File: src/rtl/lsu_mem_ctrl.sv
// -----------------------------------------------------------------------------
// lsu_mem_ctrl
//   Load/store unit that sits between the core datapath and a word-wide data
//   memory. The memory uses a req/ack handshake with variable latency.
//   The unit:
//     - builds the byte enables and the lane-replicated store data,
//     - sign- or zero-extends the load data,
//     - stalls the core while an access is outstanding,
//     - aborts an access when the memory does not answer in time.
//
// Ports
//   clk, reset  : rising-edge clock; synchronous, active-high reset
//   mem_read    : core load request; held stable while stall=1
//   mem_write   : core store request; held stable while stall=1
//   funct3      : access size and sign
//                   000 B, 001 H, 010 W, 100 BU, 101 HU
//   addr        : byte address from the ALU
//   wr_data     : store data (rs2)
//   load_data   : extended load result, valid while done=1
//   stall       : core must hold PC/instruction
//   done        : one-cycle pulse when the access completes
//   access_err  : one-cycle pulse for a misaligned or illegal request
//                 (no memory access is made)
//   bus_err     : one-cycle pulse, together with done, on a timeout abort
//   m_req, m_we, m_addr, m_be, m_wdata
//               : memory request; all held stable until m_ack
//   m_rdata     : memory read word, sampled on m_ack
//   m_ack       : single-cycle memory completion; ignored outside BUSY
// -----------------------------------------------------------------------------
module lsu_mem_ctrl #(
  parameter int DATA_W     = 32,
  parameter int DM_ADDRESS = 9,
  parameter int TIMEOUT    = 15
) (
  input  logic                  clk,
  input  logic                  reset,
  input  logic                  mem_read,
  input  logic                  mem_write,
  input  logic [2:0]            funct3,
  input  logic [DATA_W-1:0]     addr,
  input  logic [DATA_W-1:0]     wr_data,
  output logic [DATA_W-1:0]     load_data,
  output logic                  stall,
  output logic                  done,
  output logic                  access_err,
  output logic                  bus_err,
  output logic                  m_req,
  output logic                  m_we,
  output logic [DM_ADDRESS-1:0] m_addr,
  output logic [3:0]            m_be,
  output logic [DATA_W-1:0]     m_wdata,
  input  logic [DATA_W-1:0]     m_rdata,
  input  logic                  m_ack
);

  localparam int CNT_W = (TIMEOUT > 1) ? $clog2(TIMEOUT + 1) : 1;
  localparam logic [CNT_W-1:0] CNT_ONE  = CNT_W'(1);
  localparam logic [CNT_W-1:0] CNT_LAST = CNT_W'(TIMEOUT - 1);

  typedef enum logic [1:0] {
    S_IDLE = 2'b00,
    S_BUSY = 2'b01,
    S_DONE = 2'b10
  } state_e;

  // Size/sign/alignment legality.
  // The unsigned variants (BU, HU) only exist for loads.
  function automatic logic is_legal(input logic [2:0] f3, input logic is_load,
                                    input logic [1:0] off);
    logic ok;
    ok = 1'b0;
    case (f3)
      3'b000:  ok = 1'b1;
      3'b001:  ok = (off[0] == 1'b0);
      3'b010:  ok = (off == 2'b00);
      3'b100:  ok = is_load;
      3'b101:  ok = is_load & (off[0] == 1'b0);
      default: ok = 1'b0;
    endcase
    return ok;
  endfunction

  // Byte enables. Only funct3[1:0] matters, so BU/HU share the B/H patterns.
  function automatic logic [3:0] calc_be(input logic [1:0] sz, input logic [1:0] off);
    logic [3:0] be;
    be = 4'b0000;
    case (sz)
      2'b00:   be = 4'b0001 << off;
      2'b01:   be = 4'b0011 << off;
      2'b10:   be = 4'b1111;
      default: be = 4'b0000;
    endcase
    return be;
  endfunction

  // Replicate the store data so that every lane carries the low bytes.
  // This way the memory only has to honour m_be.
  function automatic logic [DATA_W-1:0] calc_wdata(input logic [1:0] sz,
                                                   input logic [DATA_W-1:0] wd);
    logic [DATA_W-1:0] w;
    w = wd;
    case (sz)
      2'b00:   w = {4{wd[7:0]}};
      2'b01:   w = {2{wd[15:0]}};
      2'b10:   w = wd;
      default: w = wd;
    endcase
    return w;
  endfunction

  // Shift the addressed lane down to bit 0, then extend it according to funct3.
  function automatic logic [DATA_W-1:0] extend_load(input logic [2:0] f3,
                                                    input logic [1:0] off,
                                                    input logic [DATA_W-1:0] rdata);
    logic [DATA_W-1:0] lane;
    logic [DATA_W-1:0] res;
    lane = rdata >> {off, 3'b000};
    res  = {DATA_W{1'b0}};
    case (f3)
      3'b000:  res = {{(DATA_W-8){lane[7]}}, lane[7:0]};
      3'b001:  res = {{(DATA_W-16){lane[15]}}, lane[15:0]};
      3'b010:  res = rdata;
      3'b100:  res = {{(DATA_W-8){1'b0}}, lane[7:0]};
      3'b101:  res = {{(DATA_W-16){1'b0}}, lane[15:0]};
      default: res = {DATA_W{1'b0}};
    endcase
    return res;
  endfunction

  state_e                state_q, state_d;
  logic [CNT_W-1:0]      cnt_q, cnt_d;
  logic                  m_req_q, m_req_d;
  logic                  m_we_q, m_we_d;
  logic [DM_ADDRESS-1:0] m_addr_q, m_addr_d;
  logic [3:0]            m_be_q, m_be_d;
  logic [DATA_W-1:0]     m_wdata_q, m_wdata_d;
  logic [2:0]            f3_q, f3_d;
  logic [1:0]            off_q, off_d;
  logic [DATA_W-1:0]     load_data_q, load_data_d;
  logic                  done_q, done_d;
  logic                  access_err_q, access_err_d;
  logic                  bus_err_q, bus_err_d;

  logic acc_s;
  logic legal_s;
  logic unused_addr_hi_s;

  assign acc_s   = mem_read ^ mem_write;
  assign legal_s = is_legal(funct3, mem_read, addr[1:0]);

  // Address bits above the word address do not reach the memory.
  assign unused_addr_hi_s = ^addr[DATA_W-1:DM_ADDRESS+2];

  // Combinational stall: the core is held from the very cycle a legal request
  // appears, so it never advances past an access that has not finished.
  assign stall = ((state_q == S_IDLE) & acc_s & legal_s) | (state_q == S_BUSY);

  // Next-state and registered-output logic for the IDLE -> BUSY -> DONE sequence.
  always_comb begin
    state_d      = state_q;
    cnt_d        = cnt_q;
    m_req_d      = m_req_q;
    m_we_d       = m_we_q;
    m_addr_d     = m_addr_q;
    m_be_d       = m_be_q;
    m_wdata_d    = m_wdata_q;
    f3_d         = f3_q;
    off_d        = off_q;
    load_data_d  = load_data_q;
    done_d       = 1'b0;
    access_err_d = 1'b0;
    bus_err_d    = 1'b0;

    case (state_q)
      S_IDLE: begin
        if (acc_s && legal_s) begin
          state_d   = S_BUSY;
          cnt_d     = {CNT_W{1'b0}};
          m_req_d   = 1'b1;
          m_we_d    = mem_write;
          m_addr_d  = addr[DM_ADDRESS+1:2];
          m_be_d    = calc_be(funct3[1:0], addr[1:0]);
          m_wdata_d = calc_wdata(funct3[1:0], wr_data);
          f3_d      = funct3;
          off_d     = addr[1:0];
        end else if (mem_read || mem_write) begin
          // Illegal or ambiguous request: flag it and never touch the memory.
          access_err_d = 1'b1;
        end else begin
          state_d = S_IDLE;
        end
      end

      S_BUSY: begin
        if (m_ack) begin
          // An ack on the last allowed cycle still wins over the abort.
          m_req_d = 1'b0;
          done_d  = 1'b1;
          state_d = S_DONE;
          if (!m_we_q) begin
            load_data_d = extend_load(f3_q, off_q, m_rdata);
          end else begin
            load_data_d = load_data_q;
          end
        end else if (cnt_q == CNT_LAST) begin
          m_req_d     = 1'b0;
          load_data_d = {DATA_W{1'b0}};
          bus_err_d   = 1'b1;
          done_d      = 1'b1;
          state_d     = S_DONE;
        end else begin
          cnt_d = cnt_q + CNT_ONE;
        end
      end

      S_DONE: begin
        state_d = S_IDLE;
      end

      default: begin
        state_d = S_IDLE;
        m_req_d = 1'b0;
      end
    endcase
  end

  // State and output registers with synchronous reset.
  always_ff @(posedge clk) begin
    if (reset) begin
      state_q      <= S_IDLE;
      cnt_q        <= {CNT_W{1'b0}};
      m_req_q      <= 1'b0;
      m_we_q       <= 1'b0;
      m_addr_q     <= {DM_ADDRESS{1'b0}};
      m_be_q       <= 4'b0000;
      m_wdata_q    <= {DATA_W{1'b0}};
      f3_q         <= 3'b000;
      off_q        <= 2'b00;
      load_data_q  <= {DATA_W{1'b0}};
      done_q       <= 1'b0;
      access_err_q <= 1'b0;
      bus_err_q    <= 1'b0;
    end else begin
      state_q      <= state_d;
      cnt_q        <= cnt_d;
      m_req_q      <= m_req_d;
      m_we_q       <= m_we_d;
      m_addr_q     <= m_addr_d;
      m_be_q       <= m_be_d;
      m_wdata_q    <= m_wdata_d;
      f3_q         <= f3_d;
      off_q        <= off_d;
      load_data_q  <= load_data_d;
      done_q       <= done_d;
      access_err_q <= access_err_d;
      bus_err_q    <= bus_err_d;
    end
  end

  assign load_data  = load_data_q;
  assign done       = done_q;
  assign access_err = access_err_q;
  assign bus_err    = bus_err_q;
  assign m_req      = m_req_q;
  assign m_we       = m_we_q;
  assign m_addr     = m_addr_q;
  assign m_be       = m_be_q;
  assign m_wdata    = m_wdata_q;

endmodule

File: config.mk
export PLATFORM = ihp-sg13g2
export DESIGN_NAME = lsu_mem_ctrl
export DESIGN_NICKNAME = d
export VERILOG_FILES = /design/src/rtl/lsu_mem_ctrl.sv
export SDC_FILE = /design/constraint.sdc
export NUM_CORES = 1
export LEC_CHECK = 0
export BUFFER_PORTS_ARGS = -buffer_cell sg13g2_buf_2
export CORE_ASPECT_RATIO = 0.5
export CORE_MARGIN = 20
export CORE_UTILIZATION = 49
export CTS_BUF_LIST = sg13g2_buf_8
export DETAILED_ROUTE_END_ITERATION = 12
export PLACE_DENSITY = 0.82
export SLEW_MARGIN = 20
export SYNTH_ARGS = -nofsm -noshare
export SYNTH_HDL_FRONTEND = slang
export SYNTH_SLANG_ARGS = --single-unit
File: constraint.sdc
create_clock -name clk -period 2.5 [get_ports clk]
set_input_delay 0.5 -clock clk [delete_from_list [all_inputs] [get_ports clk]]
set_output_delay 0.5 -clock clk [all_outputs]
set_load 0.01 [all_outputs]
## Word level (Yosys, flattened, before mapping)

Cells that the tools add are included.

| word-level totals | value |
|---|---|
| output and inout port bits | 83 |
| bits in registers | 93 |
| bits of input ports | 104 |

| operators by class | value |
|---|---|
| add/sub/neg operators | 1 |
| shift operators | 3 |
| eq/ne operators | 19 |
| multiplexer cells | 23 |
| reductions and logical operators | 17 |
| bitwise operators | 9 |

Operator list:

| cell | number |
|---|---|
| $pmux W32 S5 | 1 |
| $mux W32 | 3 |
| $pmux W32 S2 | 1 |
| $shr A32 B5 Y16 | 1 |
| $eq A3 B3 Y1 const B | 4 |
| $mux W4 | 3 |
| $pmux W4 S3 | 1 |
| $mux W2 | 4 |
| $pmux W4 S2 | 1 |
| $eq A3 B1 Y1 const B | 2 |
| $eq A3 B2 Y1 const B | 2 |
| $logic_not A2 Y1 | 3 |
| $logic_not A3 Y1 | 2 |
| $mux W1 | 6 |
| $ne A2 B2 Y1 const B | 3 |
| $reduce_and A3 Y1 | 2 |
| $reduce_or A3 Y1 | 2 |
| $pmux W1 S5 | 1 |
| $add A4 B1 Y4 const B | 1 |
| $eq A2 B1 Y1 const B | 2 |
| $eq A2 B2 Y1 const B | 2 |
| $eq A4 B4 Y1 const B | 1 |
| $not A1 Y1 | 4 |
| $pmux W2 S2 | 1 |
| other kinds (15) | 19 |

## Longest topological paths before layout

Gate-level depths: netlist of the first run.

| logic depth | value |
|---|---|
| depth after elaboration | 6 |
| depth in mapped cells | 9 |
| mapped depth without buffers | 5 |

## Worst setup path before layout of the first run

Ideal clock, no wire load.

| timing | value |
|---|---|
| path kind | input-to-output |
| start point | input port funct3[0] |
| end point | output port stall |
| data required time | 2.000 ns |
| setup slack | 0.696 ns |
| arrival time | 1.304 ns |
| cell stages on the path | 8 |
| cell sequence | buf_2 nor4_1 nor2_2 or3_1 buf_2 buf_4 buf_4 nand2_1 |

| on the way | value |
|---|---|
| longest elaborated chain between the ends | 4 |
| elaborated cells on any way between the ends | 8 |
| those cells by class | 4 x eq/ne; 1 x mux; 2 x bitwise; 1 x reduce/logical |

RTL lines:

| item | RTL line | source |
|---|---|---|
| start, declared | 39 | `input logic [2:0] funct3,` |
| $eq A3 B3 Y1 (tied with other cells) | 72 | `case (f3)` |
| $pmux W1 S5 (*) | 72 |  |
| $and A1 B1 Y1 (*) | 156 | `assign stall = ((state_q == S_IDLE) & acc_s & legal_s) \| (state_q == S_BUSY);` |
| $or A1 B1 Y1 (*) | 156 |  |
| end, declared | 43 | `output logic stall,` |

Every way passes the cells marked *; elsewhere a longest branch is shown, timed or not.

## Final worst setup path of the first run

| timing | value |
|---|---|
| start point | input port m_ack |
| end point | register load_data_q[22], in the netlist load_data[22] |

| on the way | value |
|---|---|
| longest elaborated chain between the ends | 2 |
| elaborated cells on any way between the ends | 4 |
| those cells by class | 1 x eq/ne; 1 x mux; 2 x reduce/logical |

RTL lines:

| item | RTL line | source |
|---|---|---|
| start, declared | 53 | `input logic m_ack` |
| $ne A2 B2 Y1 (no source line) or $reduce_bool A2 Y1 (tied branches) | -- |  |
| $reduce_and A3 Y1 (no source line) | -- |  |
| end signal, assigned | 239 | `load_data_q <= {DATA_W{1'b0}};` |
| end signal, assigned | 253 | `load_data_q <= load_data_d;` |
| end, declared | 139 | `logic [DATA_W-1:0] load_data_q, load_data_d;` |

Several ways; a longest one is shown, not always the timed one.
A chain may end at the register's enable or synchronous reset.

==> results of run 1 <==
## sequential cells by signal, summed over array words and instances, names as in the netlist, 2 cells and up
register / flops
cnt_q: 4
m_wdata: 32
m_be: 4
off_q: 2
m_addr: 9
f3_q: 3
load_data: 32
state_q: 2
## path summary, 6_finish.rpt
kind                           endpoint  slack [ns]  depth (start not counted)
min reg2reg   load_data[3]$_SDFFE_PP0P_        0.29                          2
max reg2reg  load_data[22]$_SDFFE_PP0P_        0.70                          7
min           load_data[3]$_SDFFE_PP0P_        0.29                          2
max          load_data[22]$_SDFFE_PP0P_        0.69                          8
## cells by family after synthesis
family	share of synthesized area (%)
other cells	0.07749
mux	5.657
buf+inv	5.928
compound gates	15.49
flops	48.65
simple gates	24.20
## layout by cell type (no fill, tap or decap)
| master | n |
|---|---|
| buf_2 | 166 |
| nand2_1 | 104 |
| dfrbpq_1 | 93 |
| tiehi | 93 |
| a21oi_1 | 79 |
| buf_1 | 59 |
| nor2_1 | 41 |
| nor3_1 | 38 |
| o21ai_1 | 30 |
| mux2_1 | 26 |
| nor2b_1 | 20 |
| a221oi_1 | 19 |
| buf_8 | 17 |
| a22oi_1 | 16 |
| nor3_2 | 13 |
| inv_1 | 8 |
| and4_1 | 7 |
| nand2b_1 | 6 |
| or2_1 | 5 |
| nor4_1 | 3 |
| nor4_2 | 3 |
| and2_1 | 3 |
| nand3_1 | 3 |
| nor2_2 | 2 |
| or3_1 | 2 |
| inv_2 | 2 |
| nand4_1 | 2 |
| nand3b_1 | 2 |
| or4_1 | 1 |
| mux2_2 | 1 |
| mux4_1 | 1 |
| and3_1 | 1 |
| a21o_1 | 1 |
## area by class of cell
type                       instances  area, µm²  share of cell area [%]
sequential                        93       4556                   38.38
multi-input combinational        429       4248                   35.78
timing repair buffer             225       1934                   16.29
tie                               93      675.0                   5.685
clock buffer                      17      401.0                   3.378
inverter                           7      41.73                  0.3515
clock inverter                     3      16.33                  0.1376
## power by group
| group | switching (mW) | total [mW] | internal (mW) |
|---|---|---|---|
| sequential | 0.0214 | 2.11 | 2.09 |
| combinational | 0.207 | 0.358 | 0.151 |
| clock | 0.380 | 0.879 | 0.499 |
## metrics by stage
| step | hold slack (ns) | area (µm²) | util (%) | power [mW] | worst slack (ns) |
|---|---|---|---|---|---|
| after floorplan | 0.2850 | 10030 | - | 2.341 | 0.6961 |
| after global placement | 0.2714 | 11450 | 62.04 | 2.469 | 0.5431 |
| after detailed placement | 0.2749 | 11450 | 62.04 | 2.481 | 0.4942 |
| after CTS | 0.2842 | 11870 | 64.30 | 3.365 | 0.7198 |
| after global routing | 0.2977 | 11870 | 64.30 | 3.453 | 0.5023 |
| final | 0.2854 | 11870 | 64.30 | 3.344 | 0.6935 |
## layer usage
metal   wire length (µm)  part of all wire, %  vias to the layer above
Metal1                 -                    -                     2586
Metal2             12780                   56                     2263
Metal3              9248                   40                      134
Metal4               800                  3.5                        2
Metal5                36                 0.16                        -
## worst max-delay path, cell delays in order
cell and delay, ns:
buf_2 0.10, inv_1 0.07, nor3_1 0.42, nor2_2 0.19, buf_1 0.17, buf_1 0.17
a221oi_1 0.22, nor3_2 0.07
==> flow_summary.yaml, run 1 <==
status:
  outcome: "finished, violations left"
  violations: "fanout limit"
floorplanning:
  io_pins: 187
  core_area_mm2: 0.01846
  die_area_mm2: 0.03245
  taps: 0
  initial_core_util_pct: 50.73
  die_h_um: 137.8
  num_rows: 25
  chipWidth_um: 235.5
clock_tree:
  htreeDepth: 4
  cts_buffers: 17
  cts_resized: 0
  clockRootBuffer: "buf_8"
  clk_pin_slew_ns: 0.03
  cts_sinks: 93
  max-clock-path-buffers: 2
  clk_latency_ns: 0.23
  cts_setup_buffers: 0
  ctsHoldBuffers: 0
  cts_tree: "built"
pwr:
  vdd_ir_drop_max_v: 0.003495
  power_density_mw_per_mm2: 281.7
  p_leak_nw: 460.7
sta:
  relSlewSlack_pct: 79.75
  clock-skew-final_ns: 0.004638
  hold_violations: 0
  rsz0062_at_grt: "false"
  drv_fanout: 1
  period_share_pct: 72.26
  worst-slew-pin-transition_ns: 0.5078
  maxSlewViolCount: 0
  setup_violations: 0
  fin_tns_setup_ns: 0
  fin_crit_ns: 1.806
  max_freq_mhz: 553.6
global_route:
  grt_pass1_vias: 5157
  grt_use_total_pct: 9.158
  grt_max_degree: 17
  use_metal4_pct: 0.1207
  grt-busiest-layer: "Metal2"
  grt_pass1_wl_um: 34850
  grt-ovfl-total: 0
  metal2_usage_pct: 24.19
  antenna_found_initial: 0
  use_metal3_pct: 13.48
finish:
  antenna_cells: 0
  nNetsFinal: 970
  synthToLayoutAreaGrowth_pct: 26.75
  final_cells: 867
  fill_cells: 1013
  drive_gt1_share_pct: 23.53
synthesis:
  synth-seq-cells: 93
  synthFlopType: "dfrbpq_1"
  yosysWarnings: 1
  synthDistinctLibCells: 35
  syn_area_mm2: 0.009366
  synth_seq_area_share_pct: 48.65
  synth_top_cells_by_count: "nand2_1, dfrbpq_1, a21oi_1, nor2_1, nor3_1"
  syn-instance-count: 582
  yosysTopAreaCell: "dfrbpq_1"
  syn_area_per_cell_um2: 16.09
  synth_most_common_cell: "nand2_1"
  synth_area_leaders: "dfrbpq_1, nand2_1, a21oi_1"
  yosysTopAreaCellShare_pct: 48.65
run:
  cap_violations: 0
route:
  drc_errors: 0
  finalWirelength_um: 22870
  ant_nets: 0
  first_pass_iters: 4
  via_per_inst: 5.750
  drtIter0Drc: 309
  drt-wirelength-per-cell_um: 26.38
  vias: 4985
critical_path:
  critPathKind: "in2reg"
  worst_ep_required_time_ns: 2.61
  critical_path.max_fanout: 8
  r2r_start: "state_q[1]$_SDFFE_PP0P_"
  end_kind: "flop"
  arrival_ns: 1.91
  crit_path_start: "m_ack"
  crit_path_start_kind: "input pin"
min_path:
  hp-start: "load_data[3]$_SDFFE_PP0P_"
  min_path_type: "reg2reg"
place:
  io_buffers: 165
  hpwlAfterDp_um: 18660
  place_inst: 847
  gp_congestion: 0.5416
(Power assumes the default switching activity.)
==> inputs of run 2 (changes only) <==
==> constraint.sdc (replaced) <==
create_clock -name clk -period 1.7 [get_ports clk]
set_input_delay 0.34 -clock clk [delete_from_list [all_inputs] [get_ports clk]]
set_output_delay 0.34 -clock clk [all_outputs]
set_load 0.01 [all_outputs]
==> flow_summary.yaml, run 2 (synthesized netlist as in run 1, its figures left out) <==
critical_path:
  worst_ep_required_time_ns: 1.36
  path_buf_inv: 2
  cpMostUsedCell: "buf_2"
  crit_chain: "buf_2 > nor4_1 > nor2_2 > or3_1 > nand2_1 > buf_2"
  critPathKind: "in2out"
  cp_top_family: "simple AND/OR/NAND/NOR gates"
  critical_path.max_stage_delay_ns: 0.23
  crit_slowest_cell: "or3_1"
  crit_path_start_kind: "input pin"
  arrival_ns: 1.14
  end_kind: "primary output"
  critical_path.max_fanout: 8
clock_tree:
  clk_pin_slew_ns: 0.03
  cts_sinks: 93
  max-clock-path-buffers: 2
  cts_setup_buffers: 0
  clk_latency_ns: 0.23
  ctsHoldBuffers: 0
  clockRootBuffer: "buf_8"
  cts_resized: 0
  cts_buffers: 17
  htreeDepth: 4
  cts_tree: "built"
floorplanning:
  core_area_mm2: 0.01846
  chipWidth_um: 235.5
  num_rows: 25
  die_area_mm2: 0.03245
  die_h_um: 137.8
  taps: 0
  initial_core_util_pct: 50.73
  io_pins: 187
route:
  drc_errors: 0
  drtIter0Drc: 273
  vias: 4987
  drt-wirelength-per-cell_um: 25.58
  finalWirelength_um: 22380
  first_pass_iters: 5
  ant_nets: 0
  via_per_inst: 5.699
sta:
  period_share_pct: 86.79
  fin_tns_setup_ns: 0
  setup_violations: 0
  drv_fanout: 1
  max_freq_mhz: 677.8
  maxSlewViolCount: 0
  clock-skew-final_ns: 0.006004
  worst-slew-pin-transition_ns: 0.3924
  rsz0062_at_grt: "false"
  relSlewSlack_pct: 84.35
  fin_crit_ns: 1.475
  hold_violations: 0
finish:
  layout_common_cells: "buf_2, nand2_1, dfrbpq_1, tiehi, a21oi_1"
  antenna_cells: 0
  drive_gt1_share_pct: 23.66
  synthToLayoutAreaGrowth_pct: 27.43
  utilization_pct: 64.65
  nNetsFinal: 978
  final_common_cell: "buf_2"
status:
  violations: "fanout limit"
  outcome: "finished, violations left"
run:
  cap_violations: 0
pwr:
  vdd_ir_drop_max_v: 0.01221
  p_leak_nw: 461.8
  power_density_mw_per_mm2: 411.5
place:
  hpwlAfterDp_um: 18460
  gp_congestion: 0.5357
  io_buffers: 165
min_path:
  min_path_type: "in2reg"
global_route:
  grt_pass1_wl_um: 34240
  grt_max_degree: 17
  grt-ovfl-total: 0
  grt_pass1_vias: 5002
  grt_use_total_pct: 9.030
  antenna_found_initial: 0
-- run 2: changes by cell type in the layout (fill, tap and decap cells not counted), sizes merged --
cell	delta
buf	+8
-- run 2: final cells by class --
class / count / area [µm²]
clock inverters: 3 / 16.33
multi-input cells: 429 / 4248
fillers: 981 / 6526
tie cells: 93 / 675.0
inverters: 7 / 41.73
repair buffers: 233 / 1998
clock buffers: 17 / 401.0
flip-flops and latches: 93 / 4556
-- run 2: report_power, final --
group	switching, mW	internal, mW	total [mW]
Combinational	0.306	0.225	0.531
Sequential	0.0306	3.07	3.10
Clock	0.549	0.733	1.28
-- run 2: per-layer routing --
layer   wire, µm  GRT usage, %  vias up
Metal3      9200         13.38      130
Metal5         4             0        -
Metal2     12500         23.85     2247
Metal4       674             0        3
Metal1         -             -     2607
-- run 2: through the flow --
stage	total power, mW	setup slack, ns	cell area, µm²	instances	hold WS, ns
floorplan	3.442	0.2161	10030	674	0.2850
global placement	3.635	0.1874	11520	855	0.2713
detailed placement	3.651	0.1524	11520	855	0.2747
CTS	4.942	0.2246	11940	875	0.2617
global route	5.077	0.1630	11940	875	0.2603
finish	4.911	0.2245	11940	875	0.2791
-- run 2: worst register-to-register path: stages (launching register included) --
cell and delay (ns):
dfrbpq_1 0.22, buf_1 0.15, nor2b_1 0.08, a221oi_1 0.09, nor4_2 0.32, buf_1 0.24, a221oi_1 0.07, nor3_1 0.11
-- run 2: path summary, 6_finish.rpt --
path,from,to,slack [ns],cells past startpoint
worst max register to register,off_q[1]$_SDFFE_PP0P_,load_data[19]$_SDFFE_PP0P_,0.28,7
worst max-delay path,funct3[0],stall,0.22,6
worst min register to register,load_data[6]$_SDFFE_PP0P_,load_data[6]$_SDFFE_PP0P_,0.28,2
worst min-delay path,addr[2],m_addr[0]$_SDFFE_PP0P_,0.28,3
